File: config.mk
export PLATFORM = ihp-sg13g2
export DESIGN_NAME = instr_fetch_flat
export DESIGN_NICKNAME = d
export VERILOG_FILES = /design/src/rtl/instr_fetch_if.sv /design/src/rtl/instr_fetch.sv /design/src/flat_wrapper.sv
export SDC_FILE = /design/constraint.sdc
export NUM_CORES = 1
export LEC_CHECK = 0
export ABC_AREA = 1
export BUFFER_PORTS_ARGS = -buffer_cell sg13g2_buf_2
export CORE_MARGIN = 22
export CORE_UTILIZATION = 50
export DETAILED_ROUTE_END_ITERATION = 7
export GPL_TIMING_DRIVEN = 0
export PLACE_DENSITY = 0.76
export SYNTH_ARGS = -nofsm -noshare
export SYNTH_HDL_FRONTEND = slang
export SYNTH_SLANG_ARGS = --single-unit
File: constraint.sdc
create_clock -name clk -period 2.1 [get_ports clk]
set_clock_uncertainty 0.2 [all_clocks]
set_input_delay 0.42 -clock clk [delete_from_list [all_inputs] [get_ports clk]]
set_output_delay 0.42 -clock clk [all_outputs]
set_load 0.1 [all_outputs]
File: src/rtl/instr_fetch_if.sv
// Fetch-stage bus: fetch control inputs, instruction-memory read port
// and the valid/ready handshake toward decode.
interface instr_fetch_if;
   logic        fetch_en;
   logic        redirect;
   logic [15:0] redirect_pc;
   logic [15:0] im_addr;
   logic        im_rd_en;
   logic [16:0] im_instr;
   logic [16:0] if_instr;
   logic [15:0] if_pc;
   logic        if_valid;
   logic        id_ready;

   modport master (
      input  fetch_en, redirect, redirect_pc, im_instr, id_ready,
      output im_addr, im_rd_en, if_instr, if_pc, if_valid
   );

   modport slave (
      output fetch_en, redirect, redirect_pc, im_instr, id_ready,
      input  im_addr, im_rd_en, if_instr, if_pc, if_valid
   );
endinterface

File: src/rtl/instr_fetch.sv
// Instruction fetch stage: owns the PC, issues reads to instruction memory
// and buffers returned {pc, instr} pairs in a prefetch FIFO for decode.
module instr_fetch #(
   parameter int          DEPTH    = 3,
   parameter logic [15:0] RESET_PC = 16'h0000
) (
   input  logic         clk,
   input  logic         rst_n,
   instr_fetch_if.master bus
);

   localparam int PTR_W = (DEPTH > 1) ? $clog2(DEPTH) : 1;
   localparam int CNT_W = $clog2(DEPTH + 2);

   typedef struct packed {
      logic [15:0] pc;
      logic [16:0] instr;
   } entry_t;

   entry_t             fifo_mem [DEPTH];
   logic [PTR_W-1:0]   rd_ptr;
   logic [PTR_W-1:0]   wr_ptr;
   logic [CNT_W-1:0]   count;
   logic [15:0]        fetch_pc;
   logic [15:0]        inflight_pc;
   logic               started;
   logic               inflight;

   logic [CNT_W-1:0]   occupancy;
   logic               issue;
   logic               push;
   logic               pop;
   logic               head_valid;
   entry_t             head;

   function automatic logic [PTR_W-1:0] next_ptr(input logic [PTR_W-1:0] p);
      return (p == PTR_W'(DEPTH - 1)) ? '0 : p + PTR_W'(1);
   endfunction

   // Occupancy counts the outstanding read so a returning word always has a slot.
   always_comb begin
      // NOTE: every combinational output gets a default first so no latch is inferred.
      occupancy  = count + CNT_W'(inflight);
      issue      = started && bus.fetch_en && !bus.redirect
                   && (occupancy < CNT_W'(DEPTH));
      push       = inflight && !bus.redirect;
      head_valid = (count != '0) && !bus.redirect;
      pop        = head_valid && bus.id_ready;
      head       = fifo_mem[rd_ptr];
   end

   always_ff @(posedge clk or negedge rst_n) begin
      if (!rst_n) begin
         // NOTE: sequential state uses non-blocking assignments only.
         fetch_pc    <= RESET_PC;
         inflight_pc <= '0;
         started     <= 1'b0;
         inflight    <= 1'b0;
         count       <= '0;
         rd_ptr      <= '0;
         wr_ptr      <= '0;
      end else begin
         started  <= 1'b1;
         inflight <= issue;
         if (issue)
            inflight_pc <= fetch_pc;

         if (bus.redirect)
            fetch_pc <= bus.redirect_pc;
         else if (issue)
            fetch_pc <= fetch_pc + 16'd1;

         // Redirect drops buffered entries and the returning word alike.
         if (bus.redirect) begin
            count  <= '0;
            rd_ptr <= '0;
            wr_ptr <= '0;
         end else begin
            if (push)
               wr_ptr <= next_ptr(wr_ptr);
            if (pop)
               rd_ptr <= next_ptr(rd_ptr);
            case ({push, pop})
               2'b10:   count <= count + CNT_W'(1);
               2'b01:   count <= count - CNT_W'(1);
               default: count <= count;
            endcase
         end
      end
   end

   // NOTE: FIFO storage has no reset; count gates every read of it.
   always_ff @(posedge clk) begin
      if (push)
         fifo_mem[wr_ptr] <= '{pc: inflight_pc, instr: bus.im_instr};
   end

   always_comb begin
      bus.im_addr  = fetch_pc;
      bus.im_rd_en = issue;
      bus.if_valid = head_valid;
      bus.if_pc    = (count != '0) ? head.pc    : '0;
      bus.if_instr = (count != '0) ? head.instr : '0;
   end

endmodule

File: src/flat_wrapper.sv
// flat-port wrapper written by rule: the top's interface ports become plain ports
module instr_fetch_flat 
#(
   parameter int          DEPTH    = 3,
   parameter logic [15:0] RESET_PC = 16'h0000
)
  (clk, rst_n, bus_fetch_en, bus_redirect, bus_redirect_pc, bus_im_instr, bus_id_ready, bus_im_addr, bus_im_rd_en, bus_if_instr, bus_if_pc, bus_if_valid);
  instr_fetch_if bus_i ();
  input  logic clk;
  input  logic rst_n;
  input wire logic [$bits(bus_i.fetch_en)-1:0] bus_fetch_en;
  input wire logic [$bits(bus_i.redirect)-1:0] bus_redirect;
  input wire logic [$bits(bus_i.redirect_pc)-1:0] bus_redirect_pc;
  input wire logic [$bits(bus_i.im_instr)-1:0] bus_im_instr;
  input wire logic [$bits(bus_i.id_ready)-1:0] bus_id_ready;
  output wire logic [$bits(bus_i.im_addr)-1:0] bus_im_addr;
  output wire logic [$bits(bus_i.im_rd_en)-1:0] bus_im_rd_en;
  output wire logic [$bits(bus_i.if_instr)-1:0] bus_if_instr;
  output wire logic [$bits(bus_i.if_pc)-1:0] bus_if_pc;
  output wire logic [$bits(bus_i.if_valid)-1:0] bus_if_valid;
  assign bus_i.fetch_en = bus_fetch_en;
  assign bus_i.redirect = bus_redirect;
  assign bus_i.redirect_pc = bus_redirect_pc;
  assign bus_i.im_instr = bus_im_instr;
  assign bus_i.id_ready = bus_id_ready;
  assign bus_im_addr = bus_i.im_addr;
  assign bus_im_rd_en = bus_i.im_rd_en;
  assign bus_if_instr = bus_i.if_instr;
  assign bus_if_pc = bus_i.if_pc;
  assign bus_if_valid = bus_i.if_valid;
  instr_fetch #(.DEPTH(DEPTH), .RESET_PC(RESET_PC)) u_core (.clk(clk), .rst_n(rst_n), .bus(bus_i));
endmodule
==> impl_metrics.csv, run 1 <==
group,metric,value,unit
global_route,grt_overflow,0,
setup_path,r2r_start,"u_core.bus.im_addr[1]",
timing,max_slew_margin,89.7,%
routing,drtAntennaViolNets,0,
placed_design,io_buffers,87,
synth,syn_inst,728,
routing,drc_errors,0,
routing,routed_wl,25900,um
floorplan,core,23100,um^2
placed_design,routabilityCongestion,0.527,
clock_tree,cts_tree,"done",
clock_tree,cts_root_buffer,"buf_8",
setup_path,worst_ep_arrival_time,1.40,ns
clock_tree,clock_path_buffers,3,
min_path,whs_path_depth,3,
finish,drive_gt1_share,17.4,%
setup_path,reg2regPathDepth,11,
global_route,grt_pass1_vias,5923,
synth,yosysSeqAreaShare,58.7,%
placed_design,dp_hpwl,19000,um
setup_path,worstPathRequired,1.48,ns
setup_path,critPathMaxFanout,8,
timing,setup_viol,0,
finish,multiInputGateArea,4180,um^2
clock_tree,cts_buffers,49,
routing,wl_per_cell,25.1,um
status,status,"finished, violations left",
setup_path,startpoint,"u_core.rd_ptr[1]",
synth,ys_types,21,
floorplan,taps,0,
routing,route.metal3.wl,11400,um
min_path,hold_path.class,"in2reg",
clock_tree,clk_latency,0.37,ns
routing,drt_first_pass_iters,4,
setup_path,crit_path_start_kind,"flop",
global_route,grt_pass1_wl,40100,um
timing,period_share,96.3,%
timing,worst_pin_slew,0.259,ns
synth,yosys_register_bits,140,
power,leakage,580,nW
finish,nNetsFinal,1061,
finish,area_delta_synth_final,34.9,%
finish,seq_area,6860,um^2
global_route,antenna_found_initial,0,
clock_tree,htreeDepth,5,
clock_tree,clk_pin_slew,0.03,ns
routing,vias,5795,
finish,utilization,68.3,%
routing,drt_iter0_drc,299,
floorplan,initial_core_util,50.7,%
power,power,11.9,mW
setup_path,endpoint,"bus_if_pc[8]",
global_route,grt_max_degree,17,
status,violations,"fanout limit",
floorplan,die_x,197,um
floorplan,die_height,197,um
timing,final-max-slew-violation-count,0,
setup_path,worstSetupEndpointType,"output port",
synth,synth_area_per_cell,16.1,um^2
global_route,gr-usage-all-layers,9.05,%
clock_tree,ctsHoldBuffers,0,
power,power-per-cell-area,753,nW/um^2
power,ir_drop,13000,uV
finish,antenna_cells,0,
timing,drv_fanout,1,
routing,wl_metal4,834,um
timing,fmax,494,MHz
synth,syn_area,11700,um^2
setup_path,critPathKind,"reg2out",
routing,wl_metal2,13600,um
floorplan,row_count,40,
synth,yosys_warnings,1,
timing,hold_viol,0,
floorplan,dieArea,38800,um^2
clock_tree,cts.sink_count,140,
run,maxCapViolCount,0,
finish,fill_cells,1093,
floorplan,ios,89,
setup_path,timing.rr.end,"u_core.bus.im_addr[14]",
setup_path,r2r_slack,0.25,ns
timing,layout_min_cycle_time,2.02,ns
routing,avgViaCountPerCell,5.61,
-- report_power, final --
group | switching [mW] | internal [mW] | total (mW)
Combinational | 2.69 | 1.27 | 3.96
Clock | 0.961 | 2.27 | 3.23
Sequential | 0.212 | 4.47 | 4.68
Total | 3.86 | 8.01 | 11.9
-- cells in the mapped netlist (all sizes together) --
cell type / number / area share [%]
nand2: 143 / 8.9
a21o: 1 / 0.11
a22oi: 13 / 1.2
buf: 52 / 3.3
nor2b: 1 / 0.078
xor2: 2 / 0.25
nor3: 3 / 0.42
a21oi: 43 / 3.3
nand3b: 1 / 0.11
xnor2: 3 / 0.37
inv: 60 / 2.8
nand3: 19 / 1.5
o21ai: 192 / 15
nand4: 3 / 0.28
nand2b: 37 / 2.9
nor2: 14 / 0.87
dfrbpq: 140 / 59
tiehi: 1 / 0.062
-- area by class of cell --
| class | instances | area share (%) |
|---|---|---|
| plain buffers | 52 | 2.52 |
| clock buffers | 49 | 9.54 |
| clock inverters | 12 | 0.414 |
| inverters | 60 | 2.11 |
| multi-input cells | 475 | 26.5 |
| flip-flops and latches | 140 | 43.5 |
| tie cells | 100 | 4.60 |
| repair buffers | 145 | 10.8 |
-- what timing repair did --
item,in CTS,in global routing
pin swaps,1,6
cloned,0,0
endpoints found under the setup margin,30,35
gates resized for setup,84,19
setup buffers,0,5
-- registers in the layout, indices dropped and copies added, names as in the netlist --
signal and cells:
u_core.rd_ptr 2, u_core.wr_ptr 2, u_core.started 1, u_core.count 3, u_core.fifo_mem 99, u_core.bus.im_addr 16
u_core.inflight 1, u_core.inflight_pc 16
-- kinds of logic (layout without fill, tap and decap cells) --
group | after synthesis | count (layout) | share of synthesized area, %
XOR/XNOR | 5 | 5 | 0.621
flip-flops | 140 | 140 | 58.7
AO/OA/AOI/OAI | 249 | 249 | 19.5
AND/OR/NAND/NOR | 221 | 221 | 15.0
other | 1 | 100 | 0.0621
buffers and inverters | 112 | 318 | 6.10
-- stage by stage --
stage               cell area, um^2  setup TNS, ns  instances  setup WS [ns]  hold WS (ns)
finish                        15800              0       1033         0.0773        0.0166
global route                  15800        -0.0136       1033       -0.00574        0.0149
CTS                           15700              0       1028         0.0120       0.00804
detailed placement            13600         -11.50        967         -0.302        0.0786
global placement              13200         -0.150        914         -0.150        0.0758
floorplan                     12400              0        827          0.103        0.0657
-- layer usage --
layer,share of wire (%),vias to the layer above,track usage [%]
Metal1,-,3037,-
Metal2,53,2639,22.6
Metal3,44,119,14.4
Metal4,3.2,0,0.115
Metal5,0,-,0
-- cell usage in the layout (no fill, tap or decap), drive strengths merged --
| cell type | count |
|---|---|
| o21ai | 192 |
| nor2b | 1 |
| dfrbpq | 140 |
| a21o | 1 |
| inv | 72 |
| nand3 | 19 |
| tiehi | 100 |
| nand2 | 143 |
| nor3 | 3 |
| a22oi | 13 |
| nand3b | 1 |
| nand2b | 37 |
| xor2 | 2 |
| nor2 | 14 |
| a21oi | 43 |
| xnor2 | 3 |
| nand4 | 3 |
| buf | 246 |
-- how the worst min path moves through the flow --
stage	slack, ns	endpoint	from
6_report	0.02	u_core.bus.im_addr[1]	bus_redirect_pc[1]
5_1_grt	0.01	u_core.bus.im_addr[1]	bus_redirect_pc[1]
4_1_cts	0.008	u_core.bus.im_addr[1]	bus_redirect_pc[1]
3_5_place_dp	0.08	u_core.fifo_mem[0][13]	u_core.fifo_mem[0][13]
3_3_place_gp	0.08	u_core.fifo_mem[0][15]	u_core.fifo_mem[0][15]
2_1_floorplan	0.07	u_core.fifo_mem[0][0]	u_core.fifo_mem[0][0]
-- worst max-delay path, cell delays in order, from the launching register on --
cell,delay (ns)
dfrbpq_1,0.18
inv_1,0.06
buf_1,0.11
buf_2,0.16
buf_1,0.13
buf_4,0.15
a21oi_1,0.11
buf_8,0.13
(Power assumes the default switching activity.)
==> run 2, diff against run 1 <==
- ABC_AREA: 1 -> 0
- ABC_CLOCK_PERIOD_IN_PS: not set -> 2100
- PLACE_DENSITY: 0.76 -> 0.75
==> run 2 against run 1 <==
Effect of this change:
- the flow still finishes with violations (fanout limit)
- via count is 6.6% lower
- sequential cell count unchanged
- sequential power shrank 5.6%
- die area rose by 6.1%
- cell area increased by 5.6%
- synthesized cell count is 16% lower
- global-route usage is 0.39 points lower
- worst setup slack worse by 0.035 ns
- critical endpoint is now bus_if_pc[9]
- largest cell class unchanged
==> impl_metrics.csv, run 2 <==
group,metric,value,unit
setup_path,worstPathRequired,1.48,ns
global_route,grt_max_degree,17,
routing,drt_first_pass_iters,4,
status,status,"finished, violations left",
timing,drv_fanout,1,
setup_path,critPathMaxFanout,8,
floorplan,row_count,41,
placed_design,dp_hpwl,19800,um
routing,avgViaCountPerCell,5.92,
finish,fill_cells,1115,
clock_tree,clk_pin_slew,0.03,ns
finish,multiInputGateArea,5090,um^2
power,ir_drop,17300,uV
timing,period_share,98.0,%
synth,yosys.area.top_type_share,54.4,%
clock_tree,htreeDepth,5,
synth,yosys_register_bits,140,
global_route,grt_pass1_wl,40800,um
setup_path,worst_ep_arrival_time,1.44,ns
timing,layout_min_cycle_time,2.06,ns
power,pwr-share-comb,15.4,%
routing,routed_wl,26700,um
global_route,gr-usage-all-layers,8.66,%
power,swShare,21.8,%
power,internal-power,7.09,mW
timing,fin_hold_ws,0.0395,ns
finish,nNetsFinal,942,
routing,vias,5410,
synth,synth_common_cells,"mux2_1 (148), dfrbpq_1 (140), o21ai_1 (55)",
power,switchingPower,1.98,mW
routing,wl_per_cell,29.2,um
finish,layout_commonest_cell,"mux2_1",
clock_tree,cts_buffers,49,
synth,syn_inst,613,
setup_path,critPathKind,"reg2out",
clock_tree,clk_latency,0.37,ns
floorplan,die_height,203,um
timing,max_slew_margin,87.3,%
routing,drt_iter0_drc,292,
global_route,grt_pass1_vias,5745,
floorplan,die_x,203,um
power,power-per-cell-area,545,nW/um^2
routing,drc_errors,0,
synth,ys.flop_type,"dfrbpq_1",
synth,yosysSeqAreaShare,54.4,%
setup_path,crit_path_start_kind,"flop",
finish,top_register,"u_core.fifo_mem",
global_route,antenna_found_initial,0,
power,clkPwrFrac,35.9,%
placed_design,routabilityCongestion,0.552,
clock_tree,cts_root_buffer,"buf_8",
floorplan,taps,0,
routing,drtAntennaViolNets,0,
finish,largest_reg_flops,99,
clock_tree,cts.sink_count,140,
finish,antenna_cells,0,
power,leakage,636,nW
synth,synth_area_leader_cell,"dfrbpq_1",
finish,drive_gt1_share,21.6,%
clock_tree,clock_path_buffers,3,
floorplan,initial_core_util,51.4,%
status,violations,"fanout limit",
synth,yosysMostFrequentCell,"mux2_1",
power,power_frac_seq,48.7,%
synth,synth_area_per_cell,20.6,um^2
floorplan,ios,89,
timing,final-max-slew-violation-count,0,
floorplan,dieArea,41100,um^2
timing,fin_tns_setup,0,ns
finish,utilization,67.8,%
run,maxCapViolCount,0,
placed_design,io_buffers,87,
synth,ys_types,31,
finish,seq_area,6860,um^2
synth,synth_area_leaders,"dfrbpq_1 (54%), mux2_1 (21%), o21ai_1 (4.0%), nor2_1 (2.9%), nand2b_1 (2.7%)",
clock_tree,cts_tree,"done",
setup_path,worstSetupEndpointType,"output port",
min_path,hold_path.class,"in2reg",
finish,final_cell_mix,"mux2_1 (148), dfrbpq_1 (139), tiehi (100)",
synth,yosys_warnings,1,
global_route,grt_overflow,0,
timing,worst_pin_slew,0.318,ns
timing,hold_viol,0,
synth,syn_area,12600,um^2
floorplan,core,24500,um^2
timing,setup_viol,0,
finish,area_delta_synth_final,32.0,%
timing,fmax,486,MHz
==> run 2: changes by cell type after synthesis, sizes merged, moves of 5 or more <==
cell | before | now
nor2 | 14 | 50
mux2 | 0 | 148
a21oi | 43 | 10
nor2b | 1 | 12
inv | 60 | 12
nor3 | 3 | 17
o21ai | 192 | 55
a22oi | 13 | 5
nor4 | 0 | 6
nand3 | 19 | 30
nand2 | 143 | 15
or4 | 0 | 5
==> run 2: cells by family after synthesis <==
group | share of synthesized area (%)
AO/OA/AOI/OAI | 5.46
XOR/XNOR | 0.230
buffers and inverters | 5.47
flip-flops | 54.4
multiplexers | 21.3
other | 0.0575
AND/OR/NAND/NOR | 13.1
==> run 2: what timing repair did <==
action	CTS	global route
pin swaps	3	5
resized for setup	81	10
hold buffers	0	6
gates cloned	0	0
setup endpoints to repair	31	25
endpoints found under the hold margin	0	6
setup buffers	4	3
==> run 2: metal layers <==
layer | global-route usage [%] | vias to the layer above | wire length (um) | part of all wire, %
Metal5 | 0 | - | 0 | 0
Metal4 | 0.203 | 0 | 856 | 3.2
Metal3 | 13.4 | 148 | 11600 | 43
Metal2 | 22.0 | 2501 | 14300 | 53
Metal1 | - | 2761 | - | -
==> run 2: area by class of cell <==
type / count / area share (%)
flip-flops and latches: 140 / 41.2
multi-input cells: 409 / 30.6
inverters: 12 / 0.392
repair buffers: 142 / 10.2
tie cells: 100 / 4.36
clock buffers: 49 / 9.03
plain buffers: 50 / 3.86
clock inverters: 12 / 0.392
==> run 2: worst max-delay path, cell delays in order, from the launching register on <==
cell      delay, ns
dfrbpq_1       0.17
buf_2          0.09
buf_8          0.10
buf_2          0.10
buf_8          0.09
mux2_1         0.16
o21ai_1        0.17
nor2_2         0.08
buf_8          0.11
==> run 2: worst paths after layout <==
| check | slack, ns | to | start | cells after the start |
|---|---|---|---|---|
| worst max register to register | 0.47 | u_core.bus.im_addr[10] | u_core.count[0] | 11 |
| worst max-delay path | 0.04 | bus_if_pc[9] | u_core.rd_ptr[0] | 8 |
| max in group asynchronous | 1.15 | u_core.count[2] | rst_n | 3 |
| min in group asynchronous | 0.25 | u_core.inflight_pc[9] | rst_n | 2 |
| worst min register to register | 0.11 | u_core.fifo_mem[2][18] | u_core.fifo_mem[2][18] | 1 |
| worst min-delay path | 0.04 | u_core.bus.im_addr[13] | bus_redirect_pc[13] | 3 |
==> run 2: through the flow <==
stage / cell area [um^2] / power, mW / setup WS, ns / std cells
2_1_floorplan: 13300 / 5.36 / 0.0473 / 712
3_3_place_gp: 14100 / 5.64 / 0.179 / 799
3_5_place_dp: 14400 / 5.71 / -0.0373 / 841
4_1_cts: 16500 / 9.07 / -0.00211 / 905
5_1_grt: 16600 / 9.35 / -0.0129 / 914
6_report: 16600 / 9.07 / 0.0421 / 914
==> run 2: power by group through the flow <==
stage | sequential, mW | combinational (mW) | clock (mW)
6_report | 4.42 | 1.40 | 3.26
5_1_grt | 4.46 | 1.48 | 3.41
4_1_cts | 4.42 | 1.38 | 3.27
3_5_place_dp | 4.44 | 1.27 | 0
3_3_place_gp | 4.41 | 1.22 | 0
2_1_floorplan | 4.49 | 0.877 | 0
==> run 3, diff against run 2 <==
- GPL_TIMING_DRIVEN: 0 -> not set
==> run 3 against run 2 <==
Effect of this change:
- the run still ends with fanout limit unresolved
- critical endpoint is now bus_if_pc[12]
- cell count shrank 4.0%
- sequential power about the same
- clock power barely moved
==> impl_metrics.csv, run 3 (synthesis results as in run 2) <==
group,metric,value,unit
routing,avgViaCountPerCell,5.92,
timing,worst_pin_slew,0.339,ns
setup_path,worst_ep_arrival_time,1.36,ns
power,internal-power,7.03,mW
clock_tree,clk_pin_slew,0.03,ns
min_path,hold_path.class,"in2reg",
run,maxCapViolCount,0,
placed_design,dp_hpwl,17800,um
power,clkPwrFrac,36.0,%
routing,routed_wl,23600,um
timing,fin_hold_ws,0.0443,ns
floorplan,die_height,203,um
routing,wl_per_cell,26.9,um
timing,fmax,505,MHz
setup_path,critPathKind,"reg2out",
timing,max_slew_margin,86.5,%
clock_tree,cts_tree,"done",
placed_design,io_buffers,88,
timing,drv_fanout,1,
global_route,grt_pass1_vias,5361,
global_route,grt_pass1_wl,36300,um
global_route,grt_busiest_layer,"Metal2",
floorplan,die_x,203,um
clock_tree,htreeDepth,5,
routing,drt_iter0_drc,340,
setup_path,critPathMaxFanout,7,
clock_tree,cts_root_buffer,"buf_8",
finish,area_delta_synth_final,26.8,%
clock_tree,ctsHoldBuffers,0,
floorplan,ios,89,
routing,drt_first_pass_iters,4,
finish,largest_reg_flops,99,
timing,grt_setup_unrepaired,"no",
timing,setup_viol,0,
routing,drc_errors,0,
power,power_frac_seq,49.4,%
finish,final_cell_mix,"mux2_1 (148), dfrbpq_1 (139), tiehi (100)",
global_route,grt_use_metal3,11.7,%
placed_design,placed_area,14300,um^2
power,pwr-share-comb,14.6,%
power,ir_drop,7450,uV
finish,drive_gt1_share,18.4,%
finish,layout_commonest_cell,"mux2_1",
finish,final_area,16000,um^2
setup_path,worstSetupEndpointType,"output port",
timing,final-max-slew-violation-count,0,
global_route,grt_overflow,0,
routing,drtAntennaViolNets,0,
setup_path,crit_path_start_kind,"flop",
timing,period_share,94.3,%
power,switchingPower,1.93,mW
timing,layout_min_cycle_time,1.98,ns
status,status,"finished, violations left",
finish,nNetsFinal,905,
global_route,grtUsagemetal4,0.0321,%
power,leakage,661,nW
finish,fill_cells,1143,
global_route,use_metal2,19.4,%
setup_path,worstPathRequired,1.48,ns
floorplan,row_count,41,
power,swShare,21.5,%
global_route,grt_max_degree,17,
power,power,8.96,mW
finish,seq_area,6860,um^2
floorplan,core,24500,um^2
finish,antenna_cells,0,
floorplan,taps,0,
placed_design,routabilityCongestion,0.552,
finish,top_register,"u_core.fifo_mem",
clock_tree,cts.sink_count,140,
clock_tree,clock_path_buffers,3,
global_route,antenna_found_initial,0,
floorplan,initial_core_util,51.4,%
power,power-per-cell-area,560,nW/um^2
global_route,gr-usage-all-layers,7.58,%
status,violations,"fanout limit",
routing,vias,5195,
timing,hold_viol,0,
timing,fin_tns_setup,0,ns
finish,multiInputGateArea,5060,um^2
floorplan,dieArea,41100,um^2
clock_tree,cts_buffers,49,
clock_tree,clk_latency,0.37,ns
[run 3: cell types whose count changed in the layout (fill, tap and decap cells not counted), sizes merged]
cell / previous run / this run
buf: 235 / 204
dlygate4sd3: 6 / 0
[run 3: metrics by stage]
stage / std cells / worst slack [ns] / util, %
3_5_place_dp: 813 / 0.288 / 58.4
5_1_grt: 877 / 0.00768 / 65.2
2_1_floorplan: 712 / 0.0473 / -
6_report: 877 / 0.120 / 65.2
3_3_place_gp: 813 / 0.310 / 58.4
4_1_cts: 875 / 0.00328 / 64.9
[run 3: layout make-up]
| class | count | share of cell area [%] |
|---|---|---|
| Timing Repair Buffer | 155 | 10.7 |
| Inverter | 12 | 0.408 |
| Tie cell | 100 | 4.54 |
| Clock buffer | 49 | 9.40 |
| Sequential cell | 140 | 42.9 |
| Clock inverter | 12 | 0.408 |
| Multi-Input combinational cell | 409 | 31.6 |
[run 3: path summary, 6_finish.rpt]
check                                       start                     end  slack, ns  cells past startpoint
hold / removal                 bus_redirect_pc[0]   u_core.bus.im_addr[0]       0.04                      3
setup / recovery                 u_core.rd_ptr[0]           bus_if_pc[12]       0.12                      5
hold reg to reg            u_core.fifo_mem[2][17]  u_core.fifo_mem[2][17]       0.11                      1
setup reg to reg                  u_core.count[0]   u_core.inflight_pc[5]       0.42                      8
max in group asynchronous                   rst_n   u_core.inflight_pc[7]       1.17                      3
min in group asynchronous                   rst_n          u_core.started       0.06                      1
[run 3: worst max-delay path: stages (launching register included)]
cell      delay [ns]
dfrbpq_2        0.24
buf_1           0.21
mux2_1          0.20
o21ai_1         0.10
nor2_1          0.05
buf_2           0.19
[run 3: repair_timing]
| item | in CTS | in global routing |
|---|---|---|
| resized for setup | 3 | 12 |
| pin swaps | 1 | 2 |
| endpoints found under the setup margin | 19 | 28 |
| setup buffers | 1 | 2 |
[run 3: power groups by stage]
stage	sequential [mW]	clock [mW]	combinational [mW]
2_1_floorplan	4.49	0	0.877
3_5_place_dp	4.45	0	1.29
4_1_cts	4.43	3.26	1.30
5_1_grt	4.46	3.40	1.40
6_report	4.42	3.23	1.31
3_3_place_gp	4.43	0	1.27
[run 3: layer usage]
layer	share of wire, %	wire length, um
Metal2	54	12900
Metal3	43	10200
Metal4	2.4	570
Metal5	0.076	18
